<file path="config.mk">
export PLATFORM = asap7
export DESIGN_NAME = key_event_queue_flat
export DESIGN_NICKNAME = d
export VERILOG_FILES = /design/src/rtl/key_event_queue_if.sv /design/src/rtl/key_event_queue.sv /design/src/flat_wrapper.sv
export SDC_FILE = /design/constraint.sdc
export NUM_CORES = 1
export LEC_CHECK = 0
export BUFFER_PORTS_ARGS = -buffer_cell BUFx2_ASAP7_75t_R
export CAP_MARGIN = 20
export CORE_MARGIN = 2
export CORE_UTILIZATION = 55
export CORNER = WC
export DETAILED_ROUTE_END_ITERATION = 12
export GPL_TIMING_DRIVEN = 0
export PLACE_DENSITY = 0.78
export SETUP_SLACK_MARGIN = 10.0
export SLEW_MARGIN = 10
export SYNTH_ARGS = -nofsm -noshare
export SYNTH_HDL_FRONTEND = slang
export SYNTH_SLANG_ARGS = --single-unit
</file>
<file path="constraint.sdc">
# times in ps, capacitances in fF
create_clock -name clk -period 530 [get_ports clk]
set_clock_uncertainty 15 [all_clocks]
set_input_delay 79.5 -clock clk [delete_from_list [all_inputs] [get_ports clk]]
set_output_delay 79.5 -clock clk [all_outputs]
set_load 5 [all_outputs]
</file>
<file path="src/rtl/key_event_queue_if.sv">
// Keypad event queue interface: raw key inputs plus the event handshake and decoded outputs.
interface key_event_queue_if #(
  parameter int unsigned KEY_W = 4,
  parameter int unsigned DEPTH = 4
);
  localparam int unsigned CNT_W = $clog2(DEPTH + 1);

  logic             key_valid;
  logic [KEY_W-1:0] key_code;
  logic             evt_ready;
  logic             clr_overflow;
  logic             evt_valid;
  logic             dig_strobe;
  logic             ex_strobe;
  logic             op_strobe;
  logic             reset_strobe;
  logic [3:0]       dig_code;
  logic [1:0]       op_code;
  logic             overflow;
  logic [CNT_W-1:0] fifo_count;

  // Keypad/consumer side.
  modport master (
    output key_valid, key_code, evt_ready, clr_overflow,
    input  evt_valid, dig_strobe, ex_strobe, op_strobe, reset_strobe,
    input  dig_code, op_code, overflow, fifo_count
  );

  // Queue side.
  modport slave (
    input  key_valid, key_code, evt_ready, clr_overflow,
    output evt_valid, dig_strobe, ex_strobe, op_strobe, reset_strobe,
    output dig_code, op_code, overflow, fifo_count
  );
endinterface

</file>
<file path="src/rtl/key_event_queue.sv">
// Keypad front end: synchronises the raw key, detects presses, optionally auto-repeats,
// queues classified events in a FIFO and turns popped events into one-cycle strobes.
// The reset key bypasses the queue, flushing it and strobing immediately.
module key_event_queue #(
  parameter int unsigned KEY_W       = 4,
  parameter int unsigned RADIX       = 10,
  parameter int unsigned RESET_CODE  = 10,
  parameter int unsigned EX_CODE     = 11,
  parameter int unsigned DEPTH       = 4,
  parameter int unsigned SYNC_STAGES = 2,
  parameter bit          REPEAT_EN   = 1'b0,
  parameter int unsigned REPEAT_DLY  = 500,
  parameter int unsigned REPEAT_PER  = 100
) (
  input logic             clk,
  input logic             rst_n,
  key_event_queue_if.slave bus
);
  localparam int unsigned PTR_W   = $clog2(DEPTH);
  localparam int unsigned CNT_W   = $clog2(DEPTH + 1);
  localparam int unsigned REP_MAX = (REPEAT_DLY > REPEAT_PER) ? REPEAT_DLY : REPEAT_PER;
  localparam int unsigned REP_W   = $clog2(REP_MAX + 1);

  function automatic logic is_digit(input logic [KEY_W-1:0] c);
    return 32'(c) < RADIX;
  endfunction

  function automatic logic is_reset(input logic [KEY_W-1:0] c);
    return 32'(c) == RESET_CODE;
  endfunction

  function automatic logic is_ex(input logic [KEY_W-1:0] c);
    return 32'(c) == EX_CODE;
  endfunction

  function automatic logic is_op(input logic [KEY_W-1:0] c);
    return 32'(c) > EX_CODE;
  endfunction

  // Synchroniser chain
  logic [SYNC_STAGES-1:0]            valid_sync_q;
  logic [SYNC_STAGES-1:0][KEY_W-1:0] code_sync_q;
  logic                              s_valid_d_q;
  logic                              s_valid;
  logic [KEY_W-1:0]                  s_code;

  // Repeat timer
  logic [REP_W-1:0] rep_cnt_q;
  logic             rep_first_q;
  logic [REP_W-1:0] rep_target;

  // FIFO
  logic [KEY_W-1:0] mem_q [DEPTH];
  logic [PTR_W-1:0] wr_ptr_q, wr_ptr_d;
  logic [PTR_W-1:0] rd_ptr_q, rd_ptr_d;
  logic [CNT_W-1:0] count_q, count_d;
  logic [KEY_W-1:0] head;

  // Registered outputs
  logic       dig_strobe_q, dig_strobe_d;
  logic       ex_strobe_q, ex_strobe_d;
  logic       op_strobe_q, op_strobe_d;
  logic       reset_strobe_q, reset_strobe_d;
  logic [3:0] dig_code_q, dig_code_d;
  logic [1:0] op_code_q, op_code_d;
  logic       overflow_q, overflow_d;

  logic press, held, repeatable, rep_fire, push_any, push_reset, push_evt;
  logic full, pop, do_push, drop;

  assign s_valid = valid_sync_q[SYNC_STAGES-1];
  assign s_code  = code_sync_q[SYNC_STAGES-1];
  assign head    = mem_q[rd_ptr_q];
  assign full    = (count_q == CNT_W'(DEPTH));

  // Shift key level/code through the synchroniser and keep the previous s_valid for edges
  always_ff @(posedge clk or negedge rst_n) begin
    if (!rst_n) begin
      valid_sync_q <= '0;
      code_sync_q  <= '0;
      s_valid_d_q  <= 1'b0;
    end else begin
      valid_sync_q[0] <= bus.key_valid;
      code_sync_q[0]  <= bus.key_code;
      for (int i = 1; i < int'(SYNC_STAGES); i++) begin
        valid_sync_q[i] <= valid_sync_q[i-1];
        code_sync_q[i]  <= code_sync_q[i-1];
      end
      s_valid_d_q <= s_valid;
    end
  end

  // Press/repeat detection and classification of the pushed code
  always_comb begin
    press      = s_valid & ~s_valid_d_q;
    held       = s_valid & s_valid_d_q;
    repeatable = ~is_reset(s_code) & (is_digit(s_code) | is_op(s_code));
    rep_target = rep_first_q ? REP_W'(REPEAT_DLY) : REP_W'(REPEAT_PER);
    rep_fire   = REPEAT_EN & held & repeatable & (rep_cnt_q == rep_target);
    push_any   = press | rep_fire;
    push_reset = push_any & is_reset(s_code);
    push_evt   = push_any & ~is_reset(s_code) &
                 (is_digit(s_code) | is_ex(s_code) | is_op(s_code));
  end

  // Repeat counter: restarts at each push, saturates, clears when the key is released
  always_ff @(posedge clk or negedge rst_n) begin
    if (!rst_n) begin
      rep_cnt_q   <= '0;
      rep_first_q <= 1'b0;
    end else if (!s_valid) begin
      rep_cnt_q   <= '0;
      rep_first_q <= 1'b0;
    end else if (press) begin
      rep_cnt_q   <= REP_W'(1);
      rep_first_q <= 1'b1;
    end else if (rep_fire) begin
      rep_cnt_q   <= REP_W'(1);
      rep_first_q <= 1'b0;
    end else if (rep_cnt_q != REP_W'(REP_MAX)) begin
      rep_cnt_q <= rep_cnt_q + REP_W'(1);
    end
  end

  // FIFO pointer/count next state and popped-event decode
  always_comb begin
    pop            = (count_q != '0) & bus.evt_ready;
    do_push        = push_evt & (~full | pop);
    drop           = push_evt & full & ~pop;
    wr_ptr_d       = wr_ptr_q;
    rd_ptr_d       = rd_ptr_q;
    count_d        = count_q;
    dig_strobe_d   = 1'b0;
    ex_strobe_d    = 1'b0;
    op_strobe_d    = 1'b0;
    reset_strobe_d = push_reset;
    dig_code_d     = dig_code_q;
    op_code_d      = op_code_q;
    overflow_d     = drop ? 1'b1 : (bus.clr_overflow ? 1'b0 : overflow_q);
    if (push_reset) begin
      // Flush; a pop landing on the same edge is discarded
      wr_ptr_d = '0;
      rd_ptr_d = '0;
      count_d  = '0;
    end else begin
      if (do_push) wr_ptr_d = wr_ptr_q + PTR_W'(1);
      if (pop) begin
        rd_ptr_d     = rd_ptr_q + PTR_W'(1);
        dig_strobe_d = is_digit(head);
        ex_strobe_d  = is_ex(head);
        op_strobe_d  = is_op(head);
        if (is_digit(head)) dig_code_d = head[3:0];
        if (is_op(head))    op_code_d  = ~head[1:0];
      end
      if (do_push && !pop)      count_d = count_q + CNT_W'(1);
      else if (!do_push && pop) count_d = count_q - CNT_W'(1);
    end
  end

  // FIFO storage; entries are only read after being written
  always_ff @(posedge clk) begin
    if (do_push && !push_reset) mem_q[wr_ptr_q] <= s_code;
  end

  // FIFO state and registered outputs
  always_ff @(posedge clk or negedge rst_n) begin
    if (!rst_n) begin
      wr_ptr_q       <= '0;
      rd_ptr_q       <= '0;
      count_q        <= '0;
      dig_strobe_q   <= 1'b0;
      ex_strobe_q    <= 1'b0;
      op_strobe_q    <= 1'b0;
      reset_strobe_q <= 1'b0;
      dig_code_q     <= '0;
      op_code_q      <= '0;
      overflow_q     <= 1'b0;
    end else begin
      wr_ptr_q       <= wr_ptr_d;
      rd_ptr_q       <= rd_ptr_d;
      count_q        <= count_d;
      dig_strobe_q   <= dig_strobe_d;
      ex_strobe_q    <= ex_strobe_d;
      op_strobe_q    <= op_strobe_d;
      reset_strobe_q <= reset_strobe_d;
      dig_code_q     <= dig_code_d;
      op_code_q      <= op_code_d;
      overflow_q     <= overflow_d;
    end
  end

  assign bus.evt_valid    = (count_q != '0);
  assign bus.dig_strobe   = dig_strobe_q;
  assign bus.ex_strobe    = ex_strobe_q;
  assign bus.op_strobe    = op_strobe_q;
  assign bus.reset_strobe = reset_strobe_q;
  assign bus.dig_code     = dig_code_q;
  assign bus.op_code      = op_code_q;
  assign bus.overflow     = overflow_q;
  assign bus.fifo_count   = count_q;
endmodule

</file>
<file path="src/flat_wrapper.sv">
// flat-port wrapper written by rule: the top's interface ports become plain ports
module key_event_queue_flat 
#(
  parameter int unsigned KEY_W       = 4,
  parameter int unsigned RADIX       = 10,
  parameter int unsigned RESET_CODE  = 10,
  parameter int unsigned EX_CODE     = 11,
  parameter int unsigned DEPTH       = 4,
  parameter int unsigned SYNC_STAGES = 2,
  parameter bit          REPEAT_EN   = 1'b0,
  parameter int unsigned REPEAT_DLY  = 500,
  parameter int unsigned REPEAT_PER  = 100
)
  (clk, rst_n, bus_key_valid, bus_key_code, bus_evt_ready, bus_clr_overflow, bus_evt_valid, bus_dig_strobe, bus_ex_strobe, bus_op_strobe, bus_reset_strobe, bus_dig_code, bus_op_code, bus_overflow, bus_fifo_count);
  key_event_queue_if #(.KEY_W(KEY_W), .DEPTH(DEPTH)) bus_i ();
  input logic clk;
  input logic rst_n;
  input wire logic [$bits(bus_i.key_valid)-1:0] bus_key_valid;
  input wire logic [$bits(bus_i.key_code)-1:0] bus_key_code;
  input wire logic [$bits(bus_i.evt_ready)-1:0] bus_evt_ready;
  input wire logic [$bits(bus_i.clr_overflow)-1:0] bus_clr_overflow;
  output wire logic [$bits(bus_i.evt_valid)-1:0] bus_evt_valid;
  output wire logic [$bits(bus_i.dig_strobe)-1:0] bus_dig_strobe;
  output wire logic [$bits(bus_i.ex_strobe)-1:0] bus_ex_strobe;
  output wire logic [$bits(bus_i.op_strobe)-1:0] bus_op_strobe;
  output wire logic [$bits(bus_i.reset_strobe)-1:0] bus_reset_strobe;
  output wire logic [$bits(bus_i.dig_code)-1:0] bus_dig_code;
  output wire logic [$bits(bus_i.op_code)-1:0] bus_op_code;
  output wire logic [$bits(bus_i.overflow)-1:0] bus_overflow;
  output wire logic [$bits(bus_i.fifo_count)-1:0] bus_fifo_count;
  assign bus_i.key_valid = bus_key_valid;
  assign bus_i.key_code = bus_key_code;
  assign bus_i.evt_ready = bus_evt_ready;
  assign bus_i.clr_overflow = bus_clr_overflow;
  assign bus_evt_valid = bus_i.evt_valid;
  assign bus_dig_strobe = bus_i.dig_strobe;
  assign bus_ex_strobe = bus_i.ex_strobe;
  assign bus_op_strobe = bus_i.op_strobe;
  assign bus_reset_strobe = bus_i.reset_strobe;
  assign bus_dig_code = bus_i.dig_code;
  assign bus_op_code = bus_i.op_code;
  assign bus_overflow = bus_i.overflow;
  assign bus_fifo_count = bus_i.fifo_count;
  key_event_queue #(.KEY_W(KEY_W), .RADIX(RADIX), .RESET_CODE(RESET_CODE), .EX_CODE(EX_CODE), .DEPTH(DEPTH), .SYNC_STAGES(SYNC_STAGES), .REPEAT_EN(REPEAT_EN), .REPEAT_DLY(REPEAT_DLY), .REPEAT_PER(REPEAT_PER)) u_core (.clk(clk), .rst_n(rst_n), .bus(bus_i));
endmodule
</file>
# Word level (Yosys, flattened, before mapping)
# Memories as Yosys holds them, arrays and structs flattened.
# Index checks and enable logic that the tools add are counted.
[totals]
latchBits = 0
register_bits = 29
memories = 1
in_bits = 9
rom_bits = 0
mem_bits_rw = 16
[memory_table]
columns = ["name", "depth", "width", "read_ports", "rd_clocked_by_memory_dff", "wr", "line", "source"]
rows = [
  ["u_core.mem_q", 4, 4, 1, 0, 1, "key_event_queue.sv:53", "logic [KEY_W-1:0] mem_q [DEPTH];"],
]
[op_classes]
eq_ne = 4
n_shift = 0
order_cmp = 4
n_mul = 0
mux = 17
reduce_logical = 13
div_mod_pow = 0
bitwise_logic = 17
n_addsub = 4
[ops]
columns = ["cell", "count"]
rows = [
  ["== test 4 bit, second input constant", 3],
  ["two-way mux 1 bit", 10],
  ["two-way mux 3 bit", 3],
  ["AND 1 bit", 8],
  ["> comparator 4 bit, second input constant", 2],
  ["less-than comparator 4 bit, second input constant", 2],
  ["two-way mux 2 bit", 4],
  ["AND reduction 3 bit", 2],
  ["nonzero test 2 bit", 3],
  ["nonzero test 3 bit", 2],
  ["inverter 1 bit", 5],
  ["adder 2 x 1 -> 2 bit, second input constant", 2],
  ["adder 3 x 1 -> 3 bit, second input constant", 1],
  ["== test 3 bit, second input constant", 1],
  ["logical AND 1 bit", 3],
  ["zero test 1 bit", 3],
  ["bitwise OR 1 bit", 3],
  ["subtractor 3 x 1 -> 3 bit, second input constant", 1],
  ["inverter 2 bit", 1],
]

# Logic depth before layout (Yosys ltp)
# Gate-level depths: netlist (run 1).
[logic_depth]
depth_word = 10
mapped_depth = 8
mapped_depth_nobuf = 5

# Worst setup path after synthesis (run 1)
# OpenSTA, ideal clock, no wires.
[synth_path]
path_kind = "register to register"
from = "reg u_core.count_q[0] (netlist: u_core.bus.fifo_count[0])"
to = "reg u_core.dig_code_q[0] (netlist: u_core.bus.dig_code[0])"
synth_period_minus_slack_ps = 464.3
setup_slack_ps = 65.7
path_stages_with_launch = 8
setup_time_ps = 10.6
path_buffers = 2
t_arrival_ps = 438.7
t_required_ps = 504.4
path_cell_list = "DFFASRHQNx1 > NAND3x1 > NAND2x1 > AO21x1 > BUFx3 > OR3x1 > OA211x2 > BUFx6f"
[synth_via]
elab_chain_len = 3
[synth_rtl]
columns = ["element", "line", "source"]
rows = [
  ["from (decl)", "key_event_queue.sv:56", "logic [CNT_W-1:0] count_q, count_d;"],
  ["from (signal assigned)", "key_event_queue.sv:181", "count_q <= count_d;"],
  ["nonzero test 3 bit", "n/a", ""],
  ["via bus_evt_valid", "flat_wrapper.sv:22", "output wire logic [$bits(bus_i.evt_valid)-1:0] bus_evt_valid;"],
  ["AND 1 bit", "key_event_queue.sv:127", "pop = (count_q != '0) & bus.evt_ready;"],
  ["AND reduction 3 bit (no source line)", "n/a", ""],
  ["to (signal assigned)", "key_event_queue.sv:186", "dig_code_q <= dig_code_d;"],
  ["to (decl)", "key_event_queue.sv:64", "logic [3:0] dig_code_q, dig_code_d;"],
]
# The timed path passes the listed nets, and every way through them passes these cells.
# A chain may end at the register's enable or synchronous reset.

# Worst setup path in the final report (run 1)
[layout_path]
from = "reg u_core.rd_ptr_q[0]"
to = "reg u_core.dig_code_q[2] (netlist: u_core.bus.dig_code[2])"
[layout_via]
elab_chain_len = 3
[layout_rtl]
columns = ["element", "line", "source"]
rows = [
  ["from (decl)", "key_event_queue.sv:55", "logic [PTR_W-1:0] rd_ptr_q, rd_ptr_d;"],
  ["from (signal assigned)", "key_event_queue.sv:180", "rd_ptr_q <= rd_ptr_d;"],
  ["memory read (4 x 4 bit) (*)", "n/a", ""],
  ["less-than comparator 4 bit", "key_event_queue.sv:25", "return 32'(c) < RADIX;"],
  ["AND reduction 3 bit (no source line)", "n/a", ""],
]
# Every way passes the cells marked *; elsewhere a longest branch is shown, timed or not.

==> results by group, run 1 <==
Layout
  – NumNets Final: 293
  – Sequential Area: 15.7 sq um
  – Antenna diodes: 0
  – Area growth, synth to finish: 20.5%
  – Footprint of the multi-input gates: 11.9 sq um
  – Final Cell Area: 36.7 sq um
  – Fill cells: 274
  – Share of cells above drive strength 1: 0.309
  – Layout Cells excl Fill: 337

Worst setup path
  – Critical Path End Type: register
  – Worst r2r path cells: 7
  – Data arrival time of the worst path: 544 ps
  – Type of the worst setup path: reg -> reg
  – Setup crit start kind: register
  – CP Data Required Time: 602 ps
  – Max FO, Critical Path: 9

Placed design
  – Placed Cells: 316
  – RePlAce Congestion: 0.526
  – HPWL after DPL: 367 um
  – Pre-CTS setup slack: 64.1 ps
  – I/O Buffers: 23
  – DP Area: 34.9 sq um

Route
  – M4 WL: 41 um
  – M2 Routed Length: 182 um
  – Wire per inst: 1.41 um
  – Antenna-violating nets left: 0
  – Post-route DRC: 0
  – Vias post-DR: 1971
  – DRT iter0 DRCs: 47
  – Routed WL: 475 um
  – Pre-antenna DRT Iters: 3
  – Post-DR vias/cell: 5.85
  – DR WL M3: 242 um

Floorplanning
  – Die W: 11.4 um
  – I/O pins: 24
  – Core area: 51.6 sq um
  – Starting Density: 0.590
  – Die ar.: 131 sq um
  – DIE HEIGHT: 11.4 um
  – Row cnt: 26

Timing
  – Setup TNS: 0 ps
  – Slew headroom: 0.430
  – RSZ-0062 raised after global routing: no
  – Final setup fails: 0
  – Setup ws final: 58.6 ps
  – Final Max Slew Viols: 0
  – Tmin final: 471 ps
  – Final Hold Fails: 0
  – Tcrit/Tclk final: 0.890
  – FMAX: 2.12 GHz
  – Worst Max-Slew Pin Slew: 182 ps

Power
  – Gate power share: 0.502
  – Power Density: 9580 nW/um^2
  – Switch share: 0.383
  – Internal: 0.217 mW
  – Clock share of power: 0.111
  – Switch Pwr: 0.134 mW
  – Total power: 0.351 mW
  – Flop pwr share: 0.388
  – Leakage power: 334 nW
  – Max VDD drop: 2.24 mV

Hold path
  – WHS Path Cells: 3
  – Hold Crit Class: in -> reg

Logic synthesis
  – Adder-cell share of the synthesized area: 0
  – Register area share after synthesis: 0.514
  – Synth Instances: 213
  – Syn avg cell area: 0.143 sq um
  – Leading post-synthesis cells by cell area: DFFASRHQNx1 (36%), DFFHQNx1 (15%), NAND2x1 (7.8%), INVx1 (5.9%), OA21x2 (4.4%)
  – Simple-Gate Fraction of Synth Area: 0.209
  – Xor/xnor share of the synthesized area: 0.0105
  – Yosys top cell area share: 0.361
  – Post-synthesis compound-gate area fraction: 0.170
  – YS warnings: 1
  – Synth unique cells: 29
  – Synthesized area: 30.4 sq um
  – Cell taking the most area after synthesis: DFFASRHQNx1
  – Synthesized flop and latch total: 45
  – Main combinational cell family by area after synthesis: simple AND/OR/NAND/NOR gates

CTS
  – Inserted Clock Buffers: 5
  – TritonCTS clock tree: done
  – Post-CTS Setup Bufs: 0
  – CTS HTree Levels: 2
  – # clock sinks: 45
  – Clock Path Buffers: 2
  – Reg clk slew, reported paths: 73 ps
  – CTS hold repair buffers: 13
  – Root buffer cell: BUFx2
  – Skew-Pair Late Insertion Delay: 86 ps
  – CTS-repair resized insts: 0

Run status
  – Status: finished, final reports clean

Flow run
  – Maxcap violations: 0

GRT
  – Busiest layer in global routing: M3
  – Gr ovfl total: 0
  – Total GRT Usage: 0.0459
  – First-pass GRT wire length: 817 um
  – Vias in the first global route: 1847
  – Largest net degree at the start of global routing: 30
  – M3 Use GR: 0.0965
  – GR Util M4: 0.0203
  – GR Layer Usage M2: 0.0943
-- layer usage --
metal / vias up / share of wire
M6: 0 / 0
M2: 1071 / 0.38
M5: 0 / 0.017
M7: - / 0
M4: 15 / 0.086
M1: 809 / -
M3: 76 / 0.51
-- synth_stat cells --
library cell,instances
BUFx3,2
XOR2x2,1
XNOR2x2,1
NAND2x1,27
OA211x2,9
BUFx2,3
AND3x1,3
OR4x1,8
INVx1,41
AND4x1,6
OA21x2,13
AO21x1,11
OR2x2,2
OAI21x1,6
OAI22x1,1
AOI21x1,6
BUFx6f,1
TIEHIx1,1
NAND3x1,1
AO22x1,1
BUFx12f,2
AND5x1,4
OR2x4,1
AOI211x1,1
AND2x2,9
DFFHQNx1,16
OR3x1,4
DFFASRHQNx1,29
NOR2x1,3
-- path summary, 6_finish.rpt --
path                                                  from                                 end  slack [ps]
max                         u_core.rd_ptr_q[0]$_DFFE_PN0P_  u_core.bus.dig_code[2]$_DFFE_PN0P_          59
min                                        bus_key_code[3]     u_core.code_sync_q[3]$_DFF_PN0_          16
max reg2reg                 u_core.rd_ptr_q[0]$_DFFE_PN0P_  u_core.bus.dig_code[2]$_DFFE_PN0P_          59
min reg2reg                u_core.code_sync_q[2]$_DFF_PN0_          u_core.s_code[2]$_DFF_PN0_          50
max in group asynchronous                            rst_n      u_core.rd_ptr_q[1]$_DFFE_PN0P_         429
min in group asynchronous                            rst_n          u_core.s_code[2]$_DFF_PN0_          21
-- worst max-delay path, cell delays in order (launching register included) --
cell	delay, ps
DFFASRHQNx1	126
INVx1	50
OA211x2	76
AO21x1	36
BUFx3	39
OR3x1	47
OA211x2	55
BUFx2	30
-- metrics by stage --
step / utilization / hold slack, ps
2_1_floorplan: - / 36.3
3_3_place_gp: 0.676 / 53.0
3_5_place_dp: 0.676 / 53.6
4_1_cts: 0.712 / 13.9
5_1_grt: 0.712 / 7.22
6_report: 0.712 / 15.8
-- sequential cells by signal, summed over array words and instances, names as in the netlist --
register                 cells
u_core.bus.fifo_count        3
u_core.wr_ptr_q              2
u_core.code_sync_q           4
u_core.bus.op_code           2
u_core.s_valid_d_q           1
u_core.s_code                4
u_core.bus.dig_strobe        1
u_core.valid_sync_q          2
u_core.bus.op_strobe         1
u_core.bus.ex_strobe         1
u_core.mem_q                16
u_core.bus.reset_strobe      1
u_core.rd_ptr_q              2
u_core.bus.dig_code          4
u_core.bus.overflow          1
-- cell usage in the layout, fill, tap and decap left out, drive strengths merged, types with 4 or more instances in the layout --
cell       count
BUF           49
INV           43
DFFASRHQN     29
TIEHI         29
NAND2         27
DFFHQN        16
OA21          13
AO21          11
AND2           9
OA211          9
OR4            8
AND4           6
AOI21          6
OAI21          6
AND5           4
OR3            4
-- cell families after synthesis --
group                     Yosys count
buffers and inverters              49
and+or+nand+nor                    68
AOI/OAI and AO/OA                  48
xor gates and xnor gates            2
other                               1
DFF                                45
-- power by group through the flow --
stage          logic, mW  registers [mW]  clock network (mW)
6_report           0.176           0.136              0.0389
5_1_grt            0.185           0.139              0.0425
4_1_cts            0.177           0.136              0.0394
3_5_place_dp       0.176           0.139                   0
3_3_place_gp       0.174           0.139                   0
2_1_floorplan      0.151           0.137                   0
-- final cells by class --
class | instances | share of cell area
clock buffer | 5 | 0.00994
tie | 29 | 0.0346
buffer | 8 | 0.0290
tap | 52 | 0.0413
inverter | 41 | 0.0489
timing repair buffer | 36 | 0.0715
multi-input combinational | 118 | 0.324
sequential | 45 | 0.427
clock inverter | 3 | 0.0139
Note: power is estimated with default switching activity, not from simulation.
==> inputs of run 2 (changes only) <==
--- a/config.mk
+++ b/config.mk
@@ -7,12 +7,14 @@
 export LEC_CHECK = 0
 export BUFFER_PORTS_ARGS = -buffer_cell BUFx2_ASAP7_75t_R
 export CAP_MARGIN = 20
+export CELL_PAD_IN_SITES_DETAIL_PLACEMENT = 1
+export CELL_PAD_IN_SITES_GLOBAL_PLACEMENT = 1
 export CORE_MARGIN = 2
-export CORE_UTILIZATION = 55
+export CORE_UTILIZATION = 47
 export CORNER = WC
 export DETAILED_ROUTE_END_ITERATION = 12
 export GPL_TIMING_DRIVEN = 0
-export PLACE_DENSITY = 0.78
+export PLACE_DENSITY = 0.81
 export SETUP_SLACK_MARGIN = 10.0
 export SLEW_MARGIN = 10
 export SYNTH_ARGS = -nofsm -noshare
==> results by group, run 2 (synthesis results as in run 1) <==
CTS
  – CTS HTree Levels: 2 (unchanged)
  – CTS hold repair buffers: 12 (-1)
  – TritonCTS clock tree: done
  – Post-CTS Setup Bufs: 0 (unchanged)
  – Root buffer cell: BUFx2
  – Reg clk slew, reported paths: 66 ps (-7 ps)
  – # clock sinks: 45 (unchanged)
  – CTS-repair resized insts: 0 (unchanged)
  – Inserted Clock Buffers: 5 (unchanged)
  – Skew-Pair Late Insertion Delay: 84 ps (-2 ps)
  – Clock Path Buffers: 2 (unchanged)

Floorplanning
  – I/O pins: 24 (unchanged)
  – Core area: 62.6 sq um (+21%)
  – Starting Density: 0.486 (-0.104)
  – Die W: 12.0 um (+5.3%)
  – Row cnt: 29 (+12%)
  – DIE HEIGHT: 12.0 um (+5.3%)
  – Die ar.: 145 sq um (+11%)

GRT
  – Vias in the first global route: 1964 (+6.3%)
  – First-pass GRT wire length: 907 um (+11%)
  – Total GRT Usage: 0.0470 (+0.00109)
  – Largest net degree at the start of global routing: 30 (unchanged)
  – Gr ovfl total: 0 (unchanged)

Worst setup path
  – Max stage delay on crit path: 140 ps (+14 ps)
  – Crit-path cells: INVx1 -> AND4x1 -> AO21x1 -> BUFx3 -> OR3x1 -> OA211x2 -> BUFx6f
  – Setup crit start kind: register
  – Slowest cell on crit path: DFFASRHQNx1
  – CP Data Required Time: 574 ps (-28 ps)
  – Type of the worst setup path: reg -> reg
  – Max FO, Critical Path: 10 (+1)
  – Critical Path End Type: register
  – Data arrival time of the worst path: 520 ps (-24 ps)

Timing
  – Setup TNS: 0 ps (unchanged)
  – FMAX: 2.10 GHz (-0.93%)
  – Tcrit/Tclk final: 0.898 (+0.00836)
  – Final Max Slew Viols: 0 (unchanged)
  – Tmin final: 476 ps (+4.43 ps)
  – RSZ-0062 raised after global routing: no
  – Final Hold Fails: 0 (unchanged)
  – Setup ws final: 54.1 ps (-4.43 ps)
  – Worst Max-Slew Pin Slew: 186 ps (+3.31 ps)
  – Slew headroom: 0.420 (-0.0103)
  – Final setup fails: 0 (unchanged)

Placed design
  – I/O Buffers: 23 (unchanged)
  – Pre-CTS setup slack: 56.8 ps (-7.36 ps)
  – HPWL after DPL: 410 um (+12%)
  – RePlAce Congestion: 0.558 (+6.1%)

Route
  – Wire per inst: 1.59 um (+13%)
  – Vias post-DR: 2001 (+1.5%)
  – Routed WL: 544 um (+15%)
  – DRT iter0 DRCs: 76 (+62%)
  – Post-DR vias/cell: 5.85 (about the same)
  – Pre-antenna DRT Iters: 2 (-1)
  – Antenna-violating nets left: 0 (unchanged)
  – Post-route DRC: 0 (unchanged)

Layout
  – Core Util, Final: 0.593 (-0.118)
  – NumNets Final: 292 (-0.34%)
  – Area growth, synth to finish: 21.9%
  – Most frequent cells in the layout: BUFx2 (43), INVx1 (41), DFFASRHQNx1 (29), TIEHIx1 (29), NAND2x1 (27)
  – Fill cells: 467 (+70%)
  – Antenna diodes: 0 (unchanged)
  – Largest register FFs: 16 (unchanged)
  – Top reg by flops: u_core.mem_q
  – Most common cell after layout, fill and taps aside: BUFx2
  – Share of cells above drive strength 1: 0.306 (-0.00243)

Flow run
  – Maxcap violations: 0 (unchanged)

Hold path
  – Hold Crit Class: in -> async

Run status
  – Status: finished, final reports clean

Power
  – Max VDD drop: 2.64 mV (+18%)
  – Power Density: 10100 nW/um^2 (+5.2%)
  – Total power: 0.374 mW (+6.5%)
  – Leakage power: 347 nW (+3.7%)
-- run 2: changes by cell type in the layout (fill, tap and decap cells not counted) --
cell,delta
INVx5,-1
BUFx2,-1
CKINVDCx5p33,-1
BUFx10,+2
BUFx24,+1
INVx4,-1
-- run 2: path summary, 6_finish.rpt --
check | startpoint | end | slack [ps] | cells past startpoint
setup reg to reg | u_core.s_code[1]$_DFF_PN0_ | u_core.bus.dig_code[0]$_DFFE_PN0P_ | 54 | 7
setup / recovery | u_core.s_code[1]$_DFF_PN0_ | u_core.bus.dig_code[0]$_DFFE_PN0P_ | 54 | 7
min in group clk | bus_key_code[2] | u_core.code_sync_q[2]$_DFF_PN0_ | 20 | 3
hold / removal | rst_n | u_core.valid_sync_q[0]$_DFF_PN0_ | 2 | 1
hold reg to reg | u_core.code_sync_q[2]$_DFF_PN0_ | u_core.s_code[2]$_DFF_PN0_ | 51 | 1
max in group asynchronous | rst_n | u_core.bus.dig_code[2]$_DFFE_PN0P_ | 450 | 1
-- run 2: final cells by class --
| cell class | count | area [sq um] | area share |
|---|---|---|---|
| plain buffers | 8 | 1.06 | 0.0287 |
| multi-input cells | 118 | 11.9 | 0.320 |
| flip-flops and latches | 45 | 15.7 | 0.422 |
| inverters | 41 | 1.79 | 0.0483 |
| well taps | 58 | 1.69 | 0.0456 |
| tie cells | 29 | 1.27 | 0.0342 |
| repair buffers | 35 | 2.55 | 0.0687 |
| clock buffers | 8 | 1.21 | 0.0326 |
-- run 2: metrics by stage --
step | instance area [sq um] | instances | hold WS (ps)
CTS | 37.1 | 342 | 3.02
floorplan | 31.7 | 241 | 36.3
global placement | 35.0 | 322 | 52.4
detailed placement | 35.0 | 322 | 54.3
global route | 37.1 | 342 | 0.0797
finish | 37.1 | 342 | 1.86
-- run 2: layer usage --
| metal | routed length [um] | part of all wire | up-vias | global-route usage |
|---|---|---|---|---|
| M1 | - | - | 807 | - |
| M7 | 0 | 0 | - | 0 |
| M4 | 36 | 0.066 | 16 | 0.0197 |
| M2 | 212 | 0.39 | 1111 | 0.0927 |
| M6 | 0 | 0 | 0 | 0 |
| M3 | 286 | 0.53 | 67 | 0.103 |
| M5 | 8 | 0.015 | 0 | 0.0114 |
-- run 2: worst max-delay path: cells and delay by family (launching register included) --
kind | cells | cell delay, ps
AOI/OAI and AO/OA | 2 | 92
buffers and inverters | 3 | 103
DFF | 1 | 140
and+or+nand+nor | 2 | 100
-- run 2: where the power goes --
group	internal (mW)	switching [mW]	total, mW
Combinational	0.0889	0.0880	0.177
Clock	0.0348	0.0258	0.0606
Sequential	0.117	0.0196	0.136
Total	0.240	0.133	0.374
